<file path="src/rtl/inst_mem_pkg.sv">
// ---------------------------------------------------------------------------
// inst_mem_pkg
// Shared types and helpers for the instruction memory.
//   state_e      : sequencer state (sweep-clear vs. usable)
//   NOP_DEFAULT  : default fill word for cleared / out-of-range locations
//   depth_fits() : geometry check used at elaboration time
// ---------------------------------------------------------------------------
package inst_mem_pkg;

  // One-bit encoding: the READY code doubles as the ready flag.
  typedef enum logic {
    ST_CLEAR = 1'b0,
    ST_READY = 1'b1
  } state_e;

  localparam logic [31:0] NOP_DEFAULT = 32'h0000_0000;

  // True when DEPTH words can be addressed with ADDR_W bits.
  function automatic bit depth_fits(input int depth, input int addr_w);
    longint cap;
    cap = longint'(1) << addr_w;
    return (depth >= 1) && (longint'(depth) <= cap);
  endfunction

endpackage

</file>
<file path="src/rtl/inst_mem_ram.sv">
// ---------------------------------------------------------------------------
// inst_mem_ram
// DEPTH x DATA_W storage with one write port and one registered read port.
// Read-during-write to the same word returns the old contents; the caller
// handles any forwarding. No reset on the array or the read register.
// Ports:
//   clk      : clock
//   we_i     : write enable
//   waddr_i  : write word address (must be < DEPTH when we_i is high)
//   wdata_i  : write data
//   re_i     : read enable; rdata_o updates only when high
//   raddr_i  : read word address (must be < DEPTH when re_i is high)
//   rdata_o  : registered read data
// ---------------------------------------------------------------------------
module inst_mem_ram #(
  parameter int DATA_W = 32,
  parameter int ADDR_W = 6,
  parameter int DEPTH  = 64
) (
  input  logic              clk,
  input  logic              we_i,
  input  logic [ADDR_W-1:0] waddr_i,
  input  logic [DATA_W-1:0] wdata_i,
  input  logic              re_i,
  input  logic [ADDR_W-1:0] raddr_i,
  output logic [DATA_W-1:0] rdata_o
);

  logic [DATA_W-1:0] mem_q [DEPTH];
  logic [DATA_W-1:0] rdata_q;

  always_ff @(posedge clk) begin
    if (we_i) begin
      mem_q[waddr_i] <= wdata_i;
    end
  end

  // Read register holds its value when no read is issued, which gives the
  // fetch path its stall/idle hold for free.
  always_ff @(posedge clk) begin
    if (re_i) begin
      rdata_q <= mem_q[raddr_i];
    end
  end

  assign rdata_o = rdata_q;

endmodule

</file>
<file path="src/rtl/inst_mem.sv">
// ---------------------------------------------------------------------------
// inst_mem
// Writable, synchronous-read instruction memory for the CPU fetch stage.
// After reset (or a clr_req pulse) a sequencer sweeps NOP_WORD into every
// word; then loads and fetches are served. Fetch data appears one cycle
// after acceptance and is held while fetch_stall is high.
// Ports:
//   clk         : clock, all state changes on the rising edge
//   rst_n       : synchronous active-low reset
//   clr_req     : start a full clear (honoured only while ready)
//   ready       : array swept and usable
//   ld_en       : program-load write strobe
//   ld_addr     : load word address (loads at >= DEPTH are dropped)
//   ld_data     : load data
//   fetch_req   : fetch request for fetch_addr
//   fetch_addr  : fetch word address
//   fetch_stall : hold the fetch outputs
//   inst_valid  : inst carries the result of an accepted fetch
//   inst        : fetched instruction
//   addr_err    : accepted fetch address was >= DEPTH
// ---------------------------------------------------------------------------
module inst_mem
  import inst_mem_pkg::*;
#(
  parameter int                DATA_W   = 32,
  parameter int                ADDR_W   = 6,
  parameter int                DEPTH    = 64,
  parameter logic [DATA_W-1:0] NOP_WORD = DATA_W'(NOP_DEFAULT)
) (
  input  logic              clk,
  input  logic              rst_n,
  input  logic              clr_req,
  output logic              ready,
  input  logic              ld_en,
  input  logic [ADDR_W-1:0] ld_addr,
  input  logic [DATA_W-1:0] ld_data,
  input  logic              fetch_req,
  input  logic [ADDR_W-1:0] fetch_addr,
  input  logic              fetch_stall,
  output logic              inst_valid,
  output logic [DATA_W-1:0] inst,
  output logic              addr_err
);

  generate
    if (!depth_fits(DEPTH, ADDR_W)) begin : g_bad_geometry
      $error("inst_mem: DEPTH must lie in 1 .. 2**ADDR_W");
    end
  endgenerate

  // One extra bit so DEPTH == 2**ADDR_W compares correctly.
  localparam logic [ADDR_W:0]   DEPTH_EXT = (ADDR_W+1)'(DEPTH);
  localparam logic [ADDR_W-1:0] LAST_IDX  = ADDR_W'(DEPTH - 1);

  // ---------------------------------------------------------------------
  // Clear sequencer
  // ---------------------------------------------------------------------
  state_e            state_q;
  logic [ADDR_W-1:0] cnt_q;

  always_ff @(posedge clk) begin
    if (!rst_n) begin
      state_q <= ST_CLEAR;
      cnt_q   <= '0;
    end else begin
      case (state_q)
        ST_CLEAR: begin
          if (cnt_q == LAST_IDX) begin
            state_q <= ST_READY;
          end else begin
            cnt_q <= cnt_q + 1'b1;
          end
        end
        ST_READY: begin
          if (clr_req) begin
            state_q <= ST_CLEAR;
            cnt_q   <= '0;
          end
        end
        default: begin
          state_q <= ST_CLEAR;
          cnt_q   <= '0;
        end
      endcase
    end
  end

  assign ready = (state_q == ST_READY);

  // ---------------------------------------------------------------------
  // Qualification of the load and fetch requests
  // ---------------------------------------------------------------------
  logic in_service;
  logic ld_in_range;
  logic fetch_in_range;
  logic ld_fire;
  logic fetch_accept;
  logic collide;

  // A clear request wins over everything else in its cycle.
  assign in_service     = (state_q == ST_READY) && !clr_req;
  assign ld_in_range    = ({1'b0, ld_addr}    < DEPTH_EXT);
  assign fetch_in_range = ({1'b0, fetch_addr} < DEPTH_EXT);
  assign ld_fire        = in_service && ld_en && ld_in_range;
  assign fetch_accept   = in_service && fetch_req && !fetch_stall;
  assign collide        = ld_fire && fetch_accept && (ld_addr == fetch_addr);

  // ---------------------------------------------------------------------
  // Write-port mux: sweep owns the port while clearing
  // ---------------------------------------------------------------------
  logic              ram_we;
  logic [ADDR_W-1:0] ram_waddr;
  logic [DATA_W-1:0] ram_wdata;
  logic              ram_re;
  logic [DATA_W-1:0] ram_rdata;

  always_comb begin
    ram_we    = ld_fire;
    ram_waddr = ld_addr;
    ram_wdata = ld_data;
    if (state_q == ST_CLEAR) begin
      ram_we    = 1'b1;
      ram_waddr = cnt_q;
      ram_wdata = NOP_WORD;
    end
  end

  // Out-of-range fetches never touch the array.
  assign ram_re = fetch_accept && fetch_in_range;

  inst_mem_ram #(
    .DATA_W (DATA_W),
    .ADDR_W (ADDR_W),
    .DEPTH  (DEPTH)
  ) u_ram (
    .clk     (clk),
    .we_i    (ram_we),
    .waddr_i (ram_waddr),
    .wdata_i (ram_wdata),
    .re_i    (ram_re),
    .raddr_i (fetch_addr),
    .rdata_o (ram_rdata)
  );

  // ---------------------------------------------------------------------
  // Fetch output registers
  // The array read register supplies normal hits; alt_q supplies the word
  // when the result must not come from the array (reset, out-of-range
  // NOP, or write-first forwarding of a colliding load).
  // ---------------------------------------------------------------------
  logic              inst_valid_q, inst_valid_d;
  logic              addr_err_q,   addr_err_d;
  logic              use_ram_q,    use_ram_d;
  logic [DATA_W-1:0] alt_q,        alt_d;

  always_comb begin
    inst_valid_d = inst_valid_q;
    addr_err_d   = addr_err_q;
    use_ram_d    = use_ram_q;
    alt_d        = alt_q;
    if (!in_service) begin
      // Clearing, or the cycle a clear is accepted.
      inst_valid_d = 1'b0;
    end else if (!fetch_stall) begin
      if (fetch_req) begin
        inst_valid_d = 1'b1;
        if (!fetch_in_range) begin
          addr_err_d = 1'b1;
          use_ram_d  = 1'b0;
          alt_d      = NOP_WORD;
        end else if (collide) begin
          addr_err_d = 1'b0;
          use_ram_d  = 1'b0;
          alt_d      = ld_data;
        end else begin
          addr_err_d = 1'b0;
          use_ram_d  = 1'b1;
        end
      end else begin
        inst_valid_d = 1'b0;
        addr_err_d   = 1'b0;
      end
    end
  end

  always_ff @(posedge clk) begin
    if (!rst_n) begin
      inst_valid_q <= 1'b0;
      addr_err_q   <= 1'b0;
      use_ram_q    <= 1'b0;
      alt_q        <= NOP_WORD;
    end else begin
      inst_valid_q <= inst_valid_d;
      addr_err_q   <= addr_err_d;
      use_ram_q    <= use_ram_d;
      alt_q        <= alt_d;
    end
  end

  assign inst_valid = inst_valid_q;
  assign addr_err   = addr_err_q;
  assign inst       = use_ram_q ? ram_rdata : alt_q;

endmodule

</file>
<file path="config.mk">
export PLATFORM = ihp-sg13g2
export DESIGN_NAME = inst_mem
export DESIGN_NICKNAME = d
export VERILOG_FILES = /design/src/rtl/inst_mem_pkg.sv /design/src/rtl/inst_mem_ram.sv /design/src/rtl/inst_mem.sv
export SDC_FILE = /design/constraint.sdc
export NUM_CORES = 2
export LEC_CHECK = 0
export BUFFER_PORTS_ARGS = -buffer_cell sg13g2_buf_2
export CORE_MARGIN = 20
export CORE_UTILIZATION = 58
export DETAILED_ROUTE_END_ITERATION = 7
export GPL_ROUTABILITY_DRIVEN = 0
export PLACE_DENSITY = 0.78
export SETUP_SLACK_MARGIN = 0.05
export SYNTH_ARGS = -nofsm -noshare
export SYNTH_HDL_FRONTEND = slang
export SYNTH_SLANG_ARGS = --single-unit
export TNS_END_PERCENT = 20
</file>
<file path="constraint.sdc">
create_clock -name clk -period 2.91 [get_ports clk]
set_clock_uncertainty 0.15 [all_clocks]
set_input_delay 0.582 -clock clk [delete_from_list [all_inputs] [get_ports clk]]
set_output_delay 0.582 -clock clk [all_outputs]
set_load 0.005 [all_outputs]
</file>
Word level (Yosys, flattened, before mapping)

Memory sizes are Yosys's and may differ from the RTL's. A register that Yosys moved wholly into a read port is not among the register bits.
Cells that the tools add are included.

Memories kept: 1
Output and inout port bits: 35
RAM bits: 2048
Word-level logic and storage cells: 39
Flip-flop bits (word level): 41

Memories:

| memory      | depth | width | read ports | clocked after memory_dff | wr ports | line               | RTL |
|---|---|---|---|---|---|---|---|
| u_ram.mem_q | 64    | 32    | 1          | 1                        | 1        | inst_mem_ram.sv:29 | `logic [DATA_W-1:0] mem_q [DEPTH];` |

Reductions and logical operators: 12
Bitwise operators: 2
Eq/ne operators: 4
Add/sub/neg operators: 1
Mux-type cells: 14

Operators with widths:

| kind                                                           | number |
|---|---|
| 32-bit two-way mux                                             | 2 |
| 6-bit two-way mux                                              | 3 |
| 6-bit case mux with 2 select lines                             | 1 |
| 1-bit two-way mux                                              | 7 |
| 6-bit by 1-bit adder with 6-bit output (second input constant) | 1 |
| 6-bit == test                                                  | 1 |
| 6-bit == test (second input constant)                          | 1 |
| 1-bit logical AND                                              | 6 |
| 2-bit inequality test (second input constant)                  | 2 |
| 2-bit AND reduction                                            | 2 |
| 4-bit AND reduction                                            | 1 |
| 3-bit AND reduction                                            | 1 |
| 1-bit zero test                                                | 2 |
| 1-bit NOT                                                      | 2 |
| 1-bit case mux with 2 select lines                             | 1 |

Logic depth before layout (Yosys ltp)

Word-level depth: 7
Mapped depth: 12

Cells and area by module

A second synthesis with hierarchy kept.

Cell total of the unflattened synthesis: 6432
Area, all modules: 183981.0 um2

Modules (own cells, without submodules):

| module       | area an instance (um2) | times used | cells each | sequential area each (um2) |
|---|---|---|---|---|
| inst_mem_ram | 179102.0               | 1          | 6148       | 101896.7 |
| inst_mem     | 4878.9                 | 1          | 284        | 2008.5 |

Worst setup path before layout

OpenSTA, ideal clock, no wires.

Path type: input port to flip-flop
Start: input port fetch_addr[2]
End: register u_ram.rdata_q[13], in the netlist u_ram.rdata_o[13], read port of u_ram.mem_q
Data required time: 2633 ps
Data arrival time: 1566 ps
Path slack: 1067 ps
Buffers on the path: 4
Stages: 8
Path through: buf_8 buf_8 buf_8 buf_4 mux4_1 mux4_1 a22oi_1 nand3_1

RTL lines:

| what        | line               | RTL |
|---|---|---|
| from (decl) | inst_mem.sv:38     | `input logic [ADDR_W-1:0] fetch_addr,` |
| to (decl)   | inst_mem_ram.sv:30 | `logic [DATA_W-1:0] rdata_q;` |

Final worst setup path

Start: input port clr_req
End: memory u_ram.mem_q[41][8]

Word-level cells in the longest chain between the ends: 6

Ends and longest elaborated chain:

| what                                    | line               | RTL |
|---|---|---|
| from (decl)                             | inst_mem.sv:32     | `input logic clr_req,` |
| 1-bit zero test                         | inst_mem.sv:101    | `assign in_service = (state_q == ST_READY) && !clr_req;` |
| 1-bit logical AND                       | inst_mem.sv:101    |  |
| 1-bit logical AND                       | inst_mem.sv:104    | `assign ld_fire = in_service && ld_en && ld_in_range;` |
| 1-bit two-way mux                       | inst_mem.sv:121    | `if (state_q == ST_CLEAR) begin` |
| 1-bit two-way mux                       | inst_mem_ram.sv:33 | `if (we_i) begin` |
| 1-bit two-way mux (implied by the code) | inst_mem_ram.sv:34 | `mem_q[waddr_i] <= wdata_i;` |
| to (decl)                               | inst_mem_ram.sv:29 |  |

No other way between the ends.

==> flow_summary.ini <==
[outcome]
outcome = complete, but fails checks
violations = fanout limit

[floorplan]
die_area_sq_um = 362000
rows = 147
io_pins = 85
fp.dieH_um = 601
initial_core_util_pct = 58.6
nWellTaps = 0
fp.dieW_um = 601
coreArea_sq_um = 312000

[critical_path]
cp-endpoint = u_ram.mem_q[41][8]
reg2reg_to = u_ram.mem_q[41][8]
crit_fanout = 8
ff2ff_setup_slack_ns = 0.22
required_ns = 3.06
end_kind = register
reg2reg_from = ready
start_kind = input pin
r2r_cells = 9
startpoint = clr_req
cp.arrival_ns = 2.86
worstSetupPathType = in2reg

[logic_synthesis]
synthDistinctLibCells = 39
ys_top_cells_by_area = dfrbpq_1 (57%), mux4_1 (11%), o21ai_1 (11%), nand2_1 (8.7%), buf_8 (5.3%)
synth_top_area_share_pct = 56.8
ys_seq_area_share_pct = 56.8
avgSynthCellArea_sq_um = 21.0
ys_warn_count = 1
yosysTopAreaCell = dfrbpq_1
synth-seq-cells = 2121
synth_most_common_cell = nand2_1
synth_commonest_cells = nand2_1 (2195), o21ai_1 (2137), dfrbpq_1 (2121)
syn_inst = 8721
syn_area_sq_um = 183000
ys.flop_type = dfrbpq_1

[global_route]
overflow = 0
grt_first_pass_wirelength_um = 627000
grt_max_degree = 17
grt_usage_pct = 15.1
antenna_found_initial = 7
grt_pass1_vias = 74800

[sta]
hold_viol_final = 0
final_max_slew_viol_count = 0
finalWorstSetupSlack_ns = 0.207
fmax_ghz = 0.370
worst_pin_slew_ns = 0.913
setup_viol = 0
drv_fanout = 1
min_period_ns = 2.70
relSlewSlack_pct = 63.6
rsz0062_at_grt = false
finalCritPeriodShare_pct = 92.9

[final_layout]
finalNetCount = 11900
postLayoutCoreUtil_pct = 68.5
fillers = 13200
drive_above_1_share_pct = 7.52
areaGrowthSynthToFinish_pct = 16.8
final_area_sq_um = 213000
seq_area_sq_um = 104000
multi_input_area_sq_um = 63600

[routing]
metal2_length_um = 208000
wirelength_um = 440000
drt_iter0_drc = 6681
drcViolationCount = 0
ant_nets = 0
viasPerCell = 6.58
wl_metal4_um = 37300
detail_route.first_pass.iterations = 6
vias = 78100
wl_metal3_um = 193000
wl_per_cell_um = 37.1

[placed_design]
port_buffers = 83
dp_slack_ns = -0.0410
place_hpwl_um = 336000
place_area_sq_um = 196000

[cts]
htreeDepth = 6
cts.clk_slew.worst_paths_ns = 0.02
cts_tree = done
cts_setup_buffers = 0
numClockSinks = 2121
holdBufCountCts = 4
clk_latency_ns = 0.46
cts.path.max_buffers = 4
cts-buffers-inserted = 347
clockRootBuffer = buf_16
cts.repair.resized = 0

[worst_hold_path]
holdCritPathClass = reg2reg

[pwr]
max-vdd-ir-drop_mv = 14.3
total_power_mw = 69.8
leakagePower_nw = 7680
power_density_nw_per_um2 = 327

[job]
cap_violations = 0
-- sequential cells by signal, summed over array words and instances (netlist names) --
signal,cells
alt_q,32
cnt_q,6
inst_valid,1
ready,1
u_ram.mem_q,2048
u_ram.rdata_o,32
use_ram_q,1
-- final cells by class --
class	instances	area share (%)
clock buffer	378	8.03
sequential	2121	48.7
timing repair buffer	1584	6.20
multi-input combinational	5635	29.8
inverter	25	0.0714
clock inverter	1	0.00255
antenna	2	0.00510
tie	2122	7.21
-- worst min-delay path by stage --
stage                              from                   to  slack (ns)  cells after the start
finish              u_ram.mem_q[49][12]  u_ram.mem_q[49][12]        0.13                      2
global route                 ld_data[3]             alt_q[3]        0.01                      3
CTS                          ld_data[3]             alt_q[3]       0.007                      3
detailed placement  u_ram.mem_q[50][27]  u_ram.mem_q[50][27]        0.13                      2
global placement     u_ram.mem_q[2][12]   u_ram.mem_q[2][12]        0.12                      2
floorplan           u_ram.mem_q[21][12]  u_ram.mem_q[21][12]        0.11                      2
-- kinds of logic after synthesis --
kind of cell | count (synthesis) | synth area share, %
muxes | 616 | 11.8
other | 2 | 0.00794
xor gates and xnor gates | 6 | 0.0476
AOI/OAI and AO/OA | 2336 | 11.8
DFF | 2121 | 56.8
and+or+nand+nor | 2677 | 11.2
buffers and inverters | 963 | 8.37
-- power breakdown --
part           total (mW)  internal (mW)  switching (mW)
Clock                28.2           18.9            9.34
Combinational        2.06          0.944            1.11
Sequential           39.5           39.5         0.00329
Total                69.8           59.3            10.5
-- cells in the final DEF, fill, tap and decap left out, types with 17 or more instances in the layout --
| cell type | count |
|---|---|
| and2_1 | 22 |
| nor2_1 | 104 |
| dfrbpq_1 | 2121 |
| nand2b_1 | 82 |
| o21ai_1 | 2137 |
| nand4_1 | 17 |
| nor2b_1 | 29 |
| tiehi | 2121 |
| buf_1 | 1163 |
| nand3_1 | 68 |
| nand2_1 | 2195 |
| inv_1 | 21 |
| mux4_1 | 521 |
| nand2_2 | 66 |
| a22oi_1 | 98 |
| nor3_1 | 38 |
| buf_8 | 29 |
| buf_16 | 381 |
| buf_4 | 77 |
| buf_2 | 308 |
| mux2_1 | 95 |
| a21oi_1 | 72 |
| a221oi_1 | 22 |
-- per-layer routing --
metal,global-route usage (%),share of wire [%],vias up
Metal1,-,-,36700
Metal2,36.0,47,37200
Metal3,24.0,44,4051
Metal4,1.43,8.5,140
Metal5,0.135,0.43,-
-- stage by stage --
stage	cells	hold WS [ns]	setup TNS, ns
2_1_floorplan	10800	0.110	0
3_3_place_gp	11500	0.120	0
3_5_place_dp	11500	0.125	-0.0410
4_1_cts	11900	0.00654	0
5_1_grt	11900	0.0143	0
6_report	11900	0.128	0
-- critical path, stage by stage --
cell and delay [ns]:
dlygate4sd3_1 0.36, buf_2 0.10, nor2b_1 0.06, a22oi_1 0.20, nor2_2 0.41, nand2_2 0.49
buf_2 0.27, buf_1 0.22, o21ai_1 0.15
Power figures use the tool's default switching activity.
